**src/rtl/comp_search_pkg.sv**
```systemverilog
// rtl/comp_search_pkg.sv - shared types and sizing helpers for the comparator-driven search engine
package comp_search_pkg;

    typedef enum logic [1:0] {
        IDLE,
        CMP,
        DONE
    } state_t;

    localparam int DEFAULT_WIDTH = 4;

    function automatic int steps_width(input int width);
        return $clog2(width + 1);
    endfunction

endpackage

```
**src/rtl/comp_search.sv**
```systemverilog
// rtl/comp_search.sv - MSB-first successive-approximation search using only comparator flags
module comp_search
    import comp_search_pkg::*;
#(
    parameter int WIDTH = DEFAULT_WIDTH
) (
    input  logic                            clk,
    input  logic                            rst,
    input  logic                            start,
    input  logic                            cmp_less,
    input  logic                            cmp_greater,
    input  logic                            cmp_eq,
    output logic [WIDTH-1:0]                guess,
    output logic                            busy,
    output logic                            done,
    output logic [WIDTH-1:0]                result,
    output logic [steps_width(WIDTH)-1:0]   steps,
    output logic                            err
);

    localparam int IW = $clog2(WIDTH);

    state_t           state;
    state_t           state_next;
    logic [IW-1:0]    idx;
    logic             one_hot;
    logic             last;
    logic [WIDTH-1:0] guess_next;

    // Odd population count excluding the all-three case leaves exactly one flag set.
    assign one_hot = (cmp_less ^ cmp_greater ^ cmp_eq) & ~(cmp_less & cmp_greater & cmp_eq);
    assign last    = (idx == '0);

    always_ff @(posedge clk) begin
        if (rst) begin
            state <= IDLE;
        end else begin
            state <= state_next;
        end
    end

    always_comb begin
        state_next = state;
        busy       = 1'b0;
        done       = 1'b0;
        guess_next = guess;
        if (cmp_greater) begin
            guess_next[idx] = 1'b0;
        end
        if (!last) begin
            guess_next[idx - 1'b1] = 1'b1;
        end
        case (state)
            IDLE: begin
                if (start) begin
                    state_next = CMP;
                end
            end
            CMP: begin
                busy = 1'b1;
                if (!one_hot || cmp_eq || last) begin
                    state_next = DONE;
                end
            end
            DONE: begin
                done       = 1'b1;
                state_next = IDLE;
            end
            default: state_next = IDLE;
        endcase
    end

    always_ff @(posedge clk) begin
        if (rst) begin
            guess  <= '0;
            idx    <= '0;
            steps  <= '0;
            result <= '0;
            err    <= 1'b0;
        end else begin
            case (state)
                IDLE: begin
                    if (start) begin
                        guess  <= {1'b1, {(WIDTH-1){1'b0}}};
                        idx    <= IW'(WIDTH - 1);
                        steps  <= '0;
                        err    <= 1'b0;
                    end
                end
                CMP: begin
                    steps <= steps + 1'b1;
                    if (!one_hot) begin
                        err    <= 1'b1;
                        result <= '0;
                    end else if (cmp_eq) begin
                        result <= guess;
                    end else begin
                        guess <= guess_next;
                        if (last) begin
                            result <= guess_next;
                        end else begin
                            idx <= idx - 1'b1;
                        end
                    end
                end
                default: ;
            endcase
        end
    end

endmodule
```
**config.mk**
```make
export PLATFORM = ihp-sg13g2
export DESIGN_NAME = comp_search
export DESIGN_NICKNAME = d
export VERILOG_FILES = /design/src/rtl/comp_search_pkg.sv /design/src/rtl/comp_search.sv
export SDC_FILE = /design/constraint.sdc
export NUM_CORES = 1
export LEC_CHECK = 0
export ABC_AREA = 1
export BUFFER_PORTS_ARGS = -buffer_cell sg13g2_buf_4
export CAP_MARGIN = 10
export CORE_AREA = 18 18 81 84
export CTS_CLUSTER_SIZE = 6
export DETAILED_ROUTE_END_ITERATION = 6
export DIE_AREA = 0 0 99 102
export GPL_ROUTABILITY_DRIVEN = 1
export SETUP_SLACK_MARGIN = 0.4
export SYNTH_ARGS = -nofsm -noshare
export SYNTH_HDL_FRONTEND = slang
export SYNTH_SLANG_ARGS = --single-unit
```
**constraint.sdc**
```tcl
create_clock -name clk -period 0.8 [get_ports clk]
set_input_delay 0.04 -clock clk [delete_from_list [all_inputs] [get_ports clk]]
set_output_delay 0.04 -clock clk [all_outputs]
set_load 0.01 [all_outputs]
```
==> summary.md, run 1 <==
| Metric | Value |
|---|---|
| Largest net degree at the start of global routing | 9 |
| R2r endpoint | result[2] |
| Worst path required time | 0.86 ns |
| Share of the core filled with cells | 0.5873 |
| Cell taking the most area after synthesis | dfrbpq_1 |
| Worst Tran Pin Value | about 0.15 ns |
| Failing checks | hold timing, setup timing |
| I/O pins | 20 |
| Area occupied by multi-input gates | 693.1 um2 |
| First-pass GRT wire length | approximately 5.2 mm |
| Die area | around 10000 um2 |
| Initial Utilization | 0.3855 |
| Initial antenna violation count | 0 |
| N_taps | 0 |
| Num CTS Buffers | 5 |
| # port buffers | 19 |
| Grt ovf | 0 |
| Fmax | ~1200 MHz |
| Gr usage total | 0.04923 |
| CTS H-tree lvls | 2 |
| Reg-to-reg slack, setup | -0.05 ns |
| Vias per cell | 4.903 |
| Die X-Extent | 99 um |
| Min cycle time layout | 0.8536 ns |
| Synth cell types | 17 |
| Cells on worst reg2reg path | 6 |
| Worst slack, placed | -0.03689 ns |
| Critical-path cell list | inv_2 -> nor2_2 -> nand2_2 -> nor2b_2 -> nand2_1 -> a21oi_1 |
| Vias in the first global route | 873 |
| Ant. Diodes | 0 |
| CTS tree | built |
| Final Non-Filler Cells | between 150 and 200 |
| Power per standard cell area | 833.7 nW/um2 |
| Dpl cells | between 150 and 200 |
| Die Y | approximately 100 um |
| Setup TNS | -0.3228 ns |
| Static Leak | approximately 120 nW |
| Worst Skew | around 0.0084 ns |
| Mean post-synth cell area | 13.80 um2 |
| RD Place Congestion | 0.4523 |
| Number of failing hold endpoints at the final stage | 1 |
| Worst hold endpoint | steps[1] |
| DRC | 0 |
| Row count | 17 |
| Crit start category | register |
| Initial DRC count | 51 |
| Register area share after synthesis | 0.5071 |
| Post-synth top area share | 0.5071 |
| Hold path depth | 2 |
| Max-fanout violation count | 0 |
| Warnings, synthesis | 1 |
| Final setup viols | 10 |
| Drt first pass iters | 4 |
| CTS clk-pin slew, worst paths | approximately 0.060 ns |
| CTS Buffer Depth | 2 |
| Fin crit share | 1.067 |
| Antenna-violating nets left | 0 |
| CTS root buf | buf_2 |
| Area Overhead vs Synth | 52.35% |
| Hold Slack | -0.01216 ns |
| CP Max Fanout | 5 |
| Hold crit path type | in2reg |
| Top post-synthesis cells by area | dfrbpq_1 51%, nand2_1 17%, a21oi_1 7.0% |
| Critical path class | reg2reg |
| FF+latch count, synth | 16 |
| Final worst slack | -0.05361 ns |
| CP max stage cell | dfrbpq_2 |
| Post-DP HPWL | approximately 2.4 mm |
| Sink Count | 16 |
| MaxCap Viol Count | 0 |
| Slew Limit Headroom | 0.9390 |
| Mapped cell area | approximately 1500 um2 |
| Layout Nets | 180 |
| Routed WL | ~3.1 mm |
| Fill cells | 240 |
| Pins over their slew limit | 0 |
| Vias | 858 |
| Core ar. | roughly 4000 um2 |
| Ratio of cells with drive above 1 in the final layout | 0.3600 |
| RR Startpoint | state[0] |
| Storage cell area | 809.2 um2 |
| Hold path startpoint | rst |
| VDD IR max | roughly 5.7 mV |
| Wire per inst | between 15 and 20 um |
| Critical Path AT | 0.92 ns |
| Crit path capture type | register |
| Gate count of the mapped netlist | between 100 and 150 |
| RSZ-0062 raised after global routing | yes |
| Status | finished with violations |
| CP max stage delay | 0.20 ns |
| Later-pin clock latency in the skew report | about 0.19 ns |
## cell usage after synthesis
cell type and n:
nor2_2 3, nand3_1 7, nand2_2 1, nor2b_1 1, buf_1 1, o21ai_1 7, nand2_1 36, nor3_1 2
a21oi_2 1, dfrbpq_1 16, inv_2 1, inv_1 14, nor2b_2 1, a22oi_1 3, nor2_1 5, tiehi 1
a21oi_1 12
## how the worst max path moves through the flow
stage               startpoint   endpoint  slack [ns]  cells past startpoint
global route          state[0]  result[1]       -0.13                      6
finish                state[0]  result[2]       -0.05                      6
floorplan             state[0]  result[0]        0.01                      6
global placement      state[0]   guess[1]       -0.03                      6
detailed placement    state[0]   guess[1]       -0.04                      6
CTS                   state[0]  result[3]       -0.04                      6
## critical path: cells and delay by family, from the launching register on
kind	cells	cell delay, ns
AO/OA/AOI/OAI	1	0.07
buffers and inverters	1	0.03
flip-flops	1	0.20
AND/OR/NAND/NOR	4	0.41
## stage by stage
| step | instance area, um2 | power, mW |
|---|---|---|
| floorplan | 1664 | 1.364 |
| global placement | 2014 | 1.506 |
| detailed placement | 2014 | 1.510 |
| CTS | 2253 | 1.936 |
| global route | 2355 | 2.074 |
| finish | 2355 | 1.963 |
## routing by layer
metal,vias up,wire [um],track usage
Metal5,-,0,0
Metal4,0,93,0
Metal3,20,1205,0.06503
Metal2,361,1821,0.1396
Metal1,477,-,-
## what timing repair did
action	4_1_cts	5_1_grt
setup buffers	6	5
endpoints found under the setup margin	30	30
resized for setup	25	15
hold endpoints to repair	1	1
pin swaps	8	10
cloned	0	0
## layout make-up
type,count,share of cell area
clock buffers,8,0.02851
inverters,15,0.03775
multi-input cells,79,0.2943
flip-flops and latches,16,0.3436
tie cells,16,0.04931
repair buffers,41,0.2465
## sequential cells by signal (all words and copies together), names as in the netlist
signal and count:
idx 2, steps 3, state 2, guess 4, result 4, err 1
## kinds of logic (layout without fill, tap and decap cells)
group,Yosys count,count (layout),share of synthesized area
compound gates,23,23,0.1420
simple gates,56,56,0.2876
other cells,1,16,0.004695
buf+inv,16,64,0.05869
flops,16,16,0.5071
## cell usage in the layout, fill, tap and decap left out
cell      count
nor2_2        4
a21oi_2       1
a22oi_1       3
nand2_1      30
inv_1        11
buf_8        14
dfrbpq_1      2
o21ai_1       7
a21oi_1      12
buf_4         6
nor2b_2       2
inv_2         4
buf_1        18
nor3_1        2
tiehi        16
nand2_2       7
buf_2        11
nor2_1        4
nand3_1       7
dfrbpq_2     14
## power by group
| group | internal (mW) | switching, mW |
|---|---|---|
| sequential | 1.17 | 0.0321 |
| clock | 0.166 | 0.192 |
| combinational | 0.209 | 0.194 |
Power figures use the tool's default switching activity.
==> run 2: changes to the inputs <==
--- a/config.mk
+++ b/config.mk
@@ -13,6 +13,7 @@
 export DETAILED_ROUTE_END_ITERATION = 6
 export DIE_AREA = 0 0 99 102
 export GPL_ROUTABILITY_DRIVEN = 1
+export MAX_ROUTING_LAYER = Metal4
 export SETUP_SLACK_MARGIN = 0.4
 export SYNTH_ARGS = -nofsm -noshare
 export SYNTH_HDL_FRONTEND = slang
==> run 2 against run 1 <==
  * The flow still finishes with violations (hold timing, setup timing)
  * Final cell count unchanged
  * Flip-flop and latch count unchanged
  * Sequential power about the same
  * Fmax up 0.50%
==> summary.md, run 2 (synthesized netlist as in run 1, its figures left out) <==
| Metric | Value |
|---|---|
| Area after DPL | 2014 um2 (unchanged) |
| Status | finished with violations |
| Layout Nets | 180 (unchanged) |
| Static Leak | 118.0 nW (unchanged) |
| Max-fanout violation count | 0 (unchanged) |
| Logic pwr share | 0.205 (about the same) |
| Min cycle time layout | 0.8494 ns (-0.004235 ns) |
| Initial antenna violation count | 0 (unchanged) |
| Row count | 17 (unchanged) |
| Hold crit path type | in2reg |
| Vias | 859 (+0.12%) |
| Critical path class | reg2reg |
| Flop pwr share | 0.613 (about the same) |
| RSZ-0062 raised after global routing | yes |
| Largest net degree at the start of global routing | 9 (unchanged) |
| Biggest regs | guess x4, result x4, steps x3 |
| CP max stage cell | dfrbpq_2 |
| Wire per inst | 17.79 um (-0.19%) |
| Clock power frac | 0.182 (about the same) |
| Worst slack, placed | -0.03689 ns (unchanged) |
| Area Overhead vs Synth | 52.35% (unchanged) |
| Core ar. | 4010 um2 (unchanged) |
| Num CTS Buffers | 5 (unchanged) |
| Final setup viols | 9 (-1) |
| Switching power | 0.4186 mW (about the same) |
| Slew Limit Headroom | 0.9389 (about the same) |
| Failing checks | hold timing, setup timing |
| Tot Pwr | 1.964 mW (about the same) |
| First-pass GRT wire length | 5.212 mm (+0.27%) |
| DRC | 0 (unchanged) |
| Hold Slack | -0.01120 ns (+0.0009553 ns) |
| Grt ovf | 0 (unchanged) |
| Ratio of cells with drive above 1 in the final layout | 0.3600 (unchanged) |
| Gr usage total | 0.06796 (+0.01873) |
| MaxCap Viol Count | 0 (unchanged) |
| CTS tree | built |
| Vias in the first global route | 880 (+0.80%) |
| Pins over their slew limit | 0 (unchanged) |
| CTS clk-pin slew, worst paths | 0.06 ns (about the same) |
| Share of the core filled with cells | 0.5873 (unchanged) |
| Antenna-violating nets left | 0 (unchanged) |
| Later-pin clock latency in the skew report | 0.19 ns (about the same) |
| Vias per cell | 4.909 (+0.12%) |
| Power per standard cell area | 833.9 nW/um2 (about the same) |
| RD Place Congestion | 0.5573 (+23%) |
| Final Non-Filler Cells | 175 (unchanged) |
| Die area | 10100 um2 (unchanged) |
| CTS root buf | buf_2 |
| Critical-path cell list | inv_2 -> nor2_2 -> nand2_2 -> nor2b_2 -> nand2_1 -> a21oi_1 |
| Fin crit share | 1.062 (-0.005294) |
| Reg-to-reg slack, setup | -0.05 ns (about the same) |
| Die X-Extent | 99 um (unchanged) |
| Initial DRC count | 52 (+2.0%) |
| Internal power | 1.545 mW (about the same) |
| Most common cell after layout, fill and taps aside | nand2_1 |
| Drt first pass iters | 4 (unchanged) |
| Routed WL | 3.114 mm (-0.19%) |
| Most frequent cells in the layout | 30 x nand2_1, 18 x buf_1, 16 x tiehi, 14 x dfrbpq_2, 14 x buf_8 |
| Critical Path AT | 0.91 ns (about the same) |
| N_taps | 0 (unchanged) |
| I/O pins | 20 (unchanged) |
| Sw frac | 0.2132 (about the same) |
| Fmax | 1177 MHz (+0.50%) |
| CTS Buffer Depth | 2 (unchanged) |
| Worst path required time | 0.87 ns (about the same) |
| Dpl cells | 156 (unchanged) |
| CP max stage delay | 0.20 ns (about the same) |
| Ant. Diodes | 0 (unchanged) |
| Die Y | 102 um (unchanged) |
| VDD IR max | 5.746 mV (about the same) |
| Crit path capture type | register |
| Setup TNS | -0.3144 ns (+0.008426 ns) |
| CP Max Fanout | 5 (unchanged) |
| Post-DP HPWL | 2.381 mm (unchanged) |
| Sink Count | 16 (unchanged) |
| Final worst slack | -0.04937 ns (+0.004235 ns) |
| Worst Tran Pin Value | 0.1532 ns (+0.0001326 ns) |
| Fin area | 2355 um2 (unchanged) |
| Crit start category | register |
| Number of failing hold endpoints at the final stage | 1 (unchanged) |
| Worst Skew | 0.006246 ns (-0.002133 ns) |
| # port buffers | 19 (unchanged) |
| CTS H-tree lvls | 2 (unchanged) |
| Initial Utilization | 0.3855 (unchanged) |
[run 2: cell counts in the layout (fill, tap and decap cells not counted)]
Identical to the previous run, type by type.
[run 2: layout make-up]
class,instances,area (um2)
fill,240,1655
tie,16,116.1
multi-input combinational,79,693.1
clock buffer,8,67.13
inverter,15,88.91
sequential,16,809.2
timing repair buffer,41,580.6
[run 2: critical path: cells and delay by family, from the launching register on]
kind	cells	cell delay, ns
and+or+nand+nor	4	0.41
buffers and inverters	1	0.04
DFF	1	0.20
AOI/OAI and AO/OA	1	0.07
[run 2: power by group through the flow]
stage	Combinational, mW	Clock [mW]	Sequential (mW)
2_1_floorplan	0.151	0	1.21
3_3_place_gp	0.304	0	1.20
3_5_place_dp	0.307	0	1.20
4_1_cts	0.365	0.374	1.20
5_1_grt	0.447	0.421	1.21
6_report	0.403	0.358	1.20
[run 2: routing by layer]
layer | track usage | routed length (um)
Metal4 | 0 | 77
Metal3 | 0.06503 | 1197
Metal2 | 0.1396 | 1839
Metal5 | - | 0
[run 2: final timing paths]
| check | start | end | cells after the start |
|---|---|---|---|
| hold / removal | rst | steps[1] | 2 |
| setup / recovery | state[0] | result[2] | 6 |
| setup reg to reg | state[0] | result[2] | 6 |
| hold reg to reg | steps[2] | steps[2] | 1 |
[run 2: timing repair]
action                     CTS  global route
resized for setup           25            15
pin swaps                    8            10
setup endpoints to repair   30            30
setup buffers                6             5
hold endpoints to repair     1             1
==> run 3: changes to the inputs <==
==> constraint.sdc (replaced) <==
create_clock -name clk -period 1.1 [get_ports clk]
set_input_delay 0.055 -clock clk [delete_from_list [all_inputs] [get_ports clk]]
set_output_delay 0.055 -clock clk [all_outputs]
set_load 0.01 [all_outputs]
==> run 3 against run 2 <==
  * The run now ends clean
  * Clock-buffer cell count decreased by 2
  * Register-to-register slack improved by 0.30 ns
  * First-iteration DRC count is 19% higher
  * Clock power fell by 34%
  * Flip-flop and latch count is the same
  * Power decreased by 31%
  * Sequential share of layout area rose by 1.7 points
  * Critical path depth unchanged
  * Sequential power is 27% lower
  * Final cell count shrank 2.9%
  * Largest cell class unchanged
  * Largest power group unchanged
==> summary.md, run 3 (synthesized netlist as in run 1, its figures left out) <==
| Metric | Value |
|---|---|
| Buf/Inv on CP | 1 (unchanged) |
| Static Leak | 121.5 nW (+3.0%) |
| Power per standard cell area | 619.9 nW/um2 (-26%) |
| Slew Limit Headroom | 0.9335 (-0.005401) |
| RR Startpoint | state[0] |
| Setup TNS | 0 ns (+0.3144 ns) |
| Hold crit path type | in2reg |
| Ant. Diodes | 0 (unchanged) |
| Critical path depth | 6 (unchanged) |
| Crit start category | register |
| Status | finished clean |
| Number of failing hold endpoints at the final stage | 0 (-1) |
| Worst Skew | 0.003933 ns (-0.002314 ns) |
| Reg-to-reg slack, setup | 0.25 ns (+0.30 ns) |
| Critical-path cell list | inv_4 -> nor2_2 -> nand2_2 -> nor2b_2 -> nand2_1 -> a21oi_1 |
| Crit path capture | result[0] |
| Die X-Extent | 99 um (unchanged) |
| Cells on worst reg2reg path | 6 (unchanged) |
| Critical Path AT | 0.92 ns (about the same) |
| Antenna-violating nets left | 0 (unchanged) |
| CTS Buffer Depth | 2 (unchanged) |
| Kind of cell adding the most delay to the critical path | simple AND/OR/NAND/NOR gates |
| CP Max Fanout | 6 (+1) |
| Logic pwr share | 0.187 (-0.018) |
| Metal2 Routed Length | 1.853 mm (+0.76%) |
| DRC | 0 (unchanged) |
| Tot Pwr | 1.359 mW (-31%) |
| Pins over their slew limit | 0 (unchanged) |
| RD Place Congestion | 0.5576 (about the same) |
| Vias | 861 (+0.23%) |
| Vias per cell | 5.065 (+3.2%) |
| Worst Setup SP | state[0] |
| Critical path class | reg2reg |
| Most frequent cells in the layout | 32 x nand2_1, 19 x buf_4, 17 x buf_1, 16 x tiehi, 12 x dfrbpq_1 |
| Storage cell area | 791.1 um2 (-2.2%) |
| Max-fanout violation count | 0 (unchanged) |
| # port buffers | 19 (unchanged) |
| Ratio of cells with drive above 1 in the final layout | 0.2765 (-0.08353) |
| Final setup viols | 0 (-9) |
| Internal power | 1.061 mW (-31%) |
| Area Overhead vs Synth | 41.78% |
| CTS H-tree lvls | 2 (unchanged) |
| CTS tree | built |
| Row count | 17 (unchanged) |
| Die area | 10100 um2 (unchanged) |
| Initial DRC count | 62 (+19%) |
| Post-DP HPWL | 2.318 mm (-2.6%) |
| Grt ovf | 0 (unchanged) |
| MaxCap Viol Count | 0 (unchanged) |
| Num CTS Buffers | 5 (unchanged) |
| Initial Utilization | 0.3855 (unchanged) |
| Fmax | 1173 MHz (-0.39%) |
| Hold Slack | 0.09592 ns (+0.1071 ns) |
| Largest net degree at the start of global routing | 9 (unchanged) |
| Layout Nets | 177 (-1.7%) |
| DR WL Metal3 | 1.185 mm (-1.0%) |
| Most common cell after layout, fill and taps aside | nand2_1 |
| Vias in the first global route | 893 (+1.5%) |
| Wire per inst | 18.42 um (+3.5%) |
| R2r endpoint | result[0] |
| CTS root buf | buf_2 |
| Flop pwr share | 0.640 (+0.027) |
| Initial antenna violation count | 0 (unchanged) |
| Worst Tran Pin Value | 0.1667 ns (+0.01354 ns) |
| Gr usage total | 0.06739 (-0.0005760) |
| Hold path depth | 4 (+2) |
| CP max stage delay | 0.20 ns (about the same) |
| CP max stage cell | dfrbpq_2 |
| RSZ-0062 raised after global routing | yes |
| Area occupied by multi-input gates | 691.3 um2 (-0.26%) |
| CTS clk-pin slew, worst paths | 0.05 ns (about the same) |
| Clock power frac | 0.173 (-0.009) |
| Sw frac | 0.2188 (+0.005652) |
| Crit path capture type | register |
| Die Y | 102 um (unchanged) |
| WL Metal4 | 92 um (+19%) |
| Later-pin clock latency in the skew report | 0.19 ns (about the same) |
| Min cycle time layout | 0.8527 ns (+0.003296 ns) |
| Routed WL | 3.132 mm (+0.58%) |
| I/O pins | 20 (unchanged) |
| Drt first pass iters | 4 (unchanged) |
| Core ar. | 4010 um2 (unchanged) |
| Sink Count | 16 (unchanged) |
| VDD IR max | 6.380 mV (+11%) |
| Biggest regs | guess x4, result x4, steps x3 |
| First-pass GRT wire length | 5.256 mm (+0.84%) |
| N_taps | 0 (unchanged) |
| Fill cells | 248 (+3.3%) |
| Switching power | 0.2973 mW (-29%) |
| Worst path required time | 1.17 ns (+0.30 ns) |
| Fin crit share | 0.7752 (-0.2866) |
run 3: cell count changes in the layout (fill, tap and decap cells not counted), sizes merged:
| cell | before | now |
|---|---|---|
| buf | 49 | 43 |
| dlygate4sd3 | 0 | 1 |
run 3: layout make-up:
type,count,share of cell area
repair buffers,38,0.2012
tie cells,16,0.05298
flip-flops and latches,16,0.3609
clock buffers,6,0.02401
multi-input cells,79,0.3154
inverters,15,0.04553
run 3: timing repair:
action,CTS,global route
resized for setup,11,3
endpoints found under the hold margin,0,1
pin swaps,14,6
setup buffers,15,2
gates cloned,0,0
endpoints found under the setup margin,17,17
hold buffers,0,1
run 3: worst register-to-register path: cells and delay by family (launching register included):
family / cells / stage delay, ns
AO/OA/AOI/OAI: 1 / 0.07
buffers and inverters: 1 / 0.03
flip-flops: 1 / 0.20
AND/OR/NAND/NOR: 4 / 0.43
run 3: worst min-delay path by stage:
stage | endpoint | slack [ns] | start
after floorplan | idx[1] | 0.21 | rst
after global placement | steps[1] | 0.21 | rst
after detailed placement | steps[1] | 0.21 | rst
after CTS | steps[1] | 0.003 | rst
after global routing | guess[2] | 0.09 | rst
final | guess[2] | 0.1 | rst
run 3: power by group through the flow:
stage | combinational [mW] | clock, mW | sequential (mW)
final | 0.254 | 0.235 | 0.870
after global routing | 0.285 | 0.275 | 0.872
after CTS | 0.244 | 0.242 | 0.869
after detailed placement | 0.198 | 0 | 0.884
after global placement | 0.196 | 0 | 0.883
after floorplan | 0.110 | 0 | 0.883
run 3: per-layer routing:
layer,global-route usage,up-vias,part of all wire
Metal1,-,473,-
Metal2,0.1335,369,0.59
Metal3,0.06838,19,0.38
Metal4,0,0,0.029
Metal5,-,-,0
run 3: metrics by stage:
step           area, um2  cells  setup WS (ns)    util
4_1_cts             2150    167         0.2404  0.5362
2_1_floorplan       1664    127         0.3097       -
3_5_place_dp        1940    146         0.1809  0.4837
6_report            2192    170         0.2473  0.5466
5_1_grt             2192    170         0.1798  0.5466
3_3_place_gp        1940    146         0.2080  0.4837
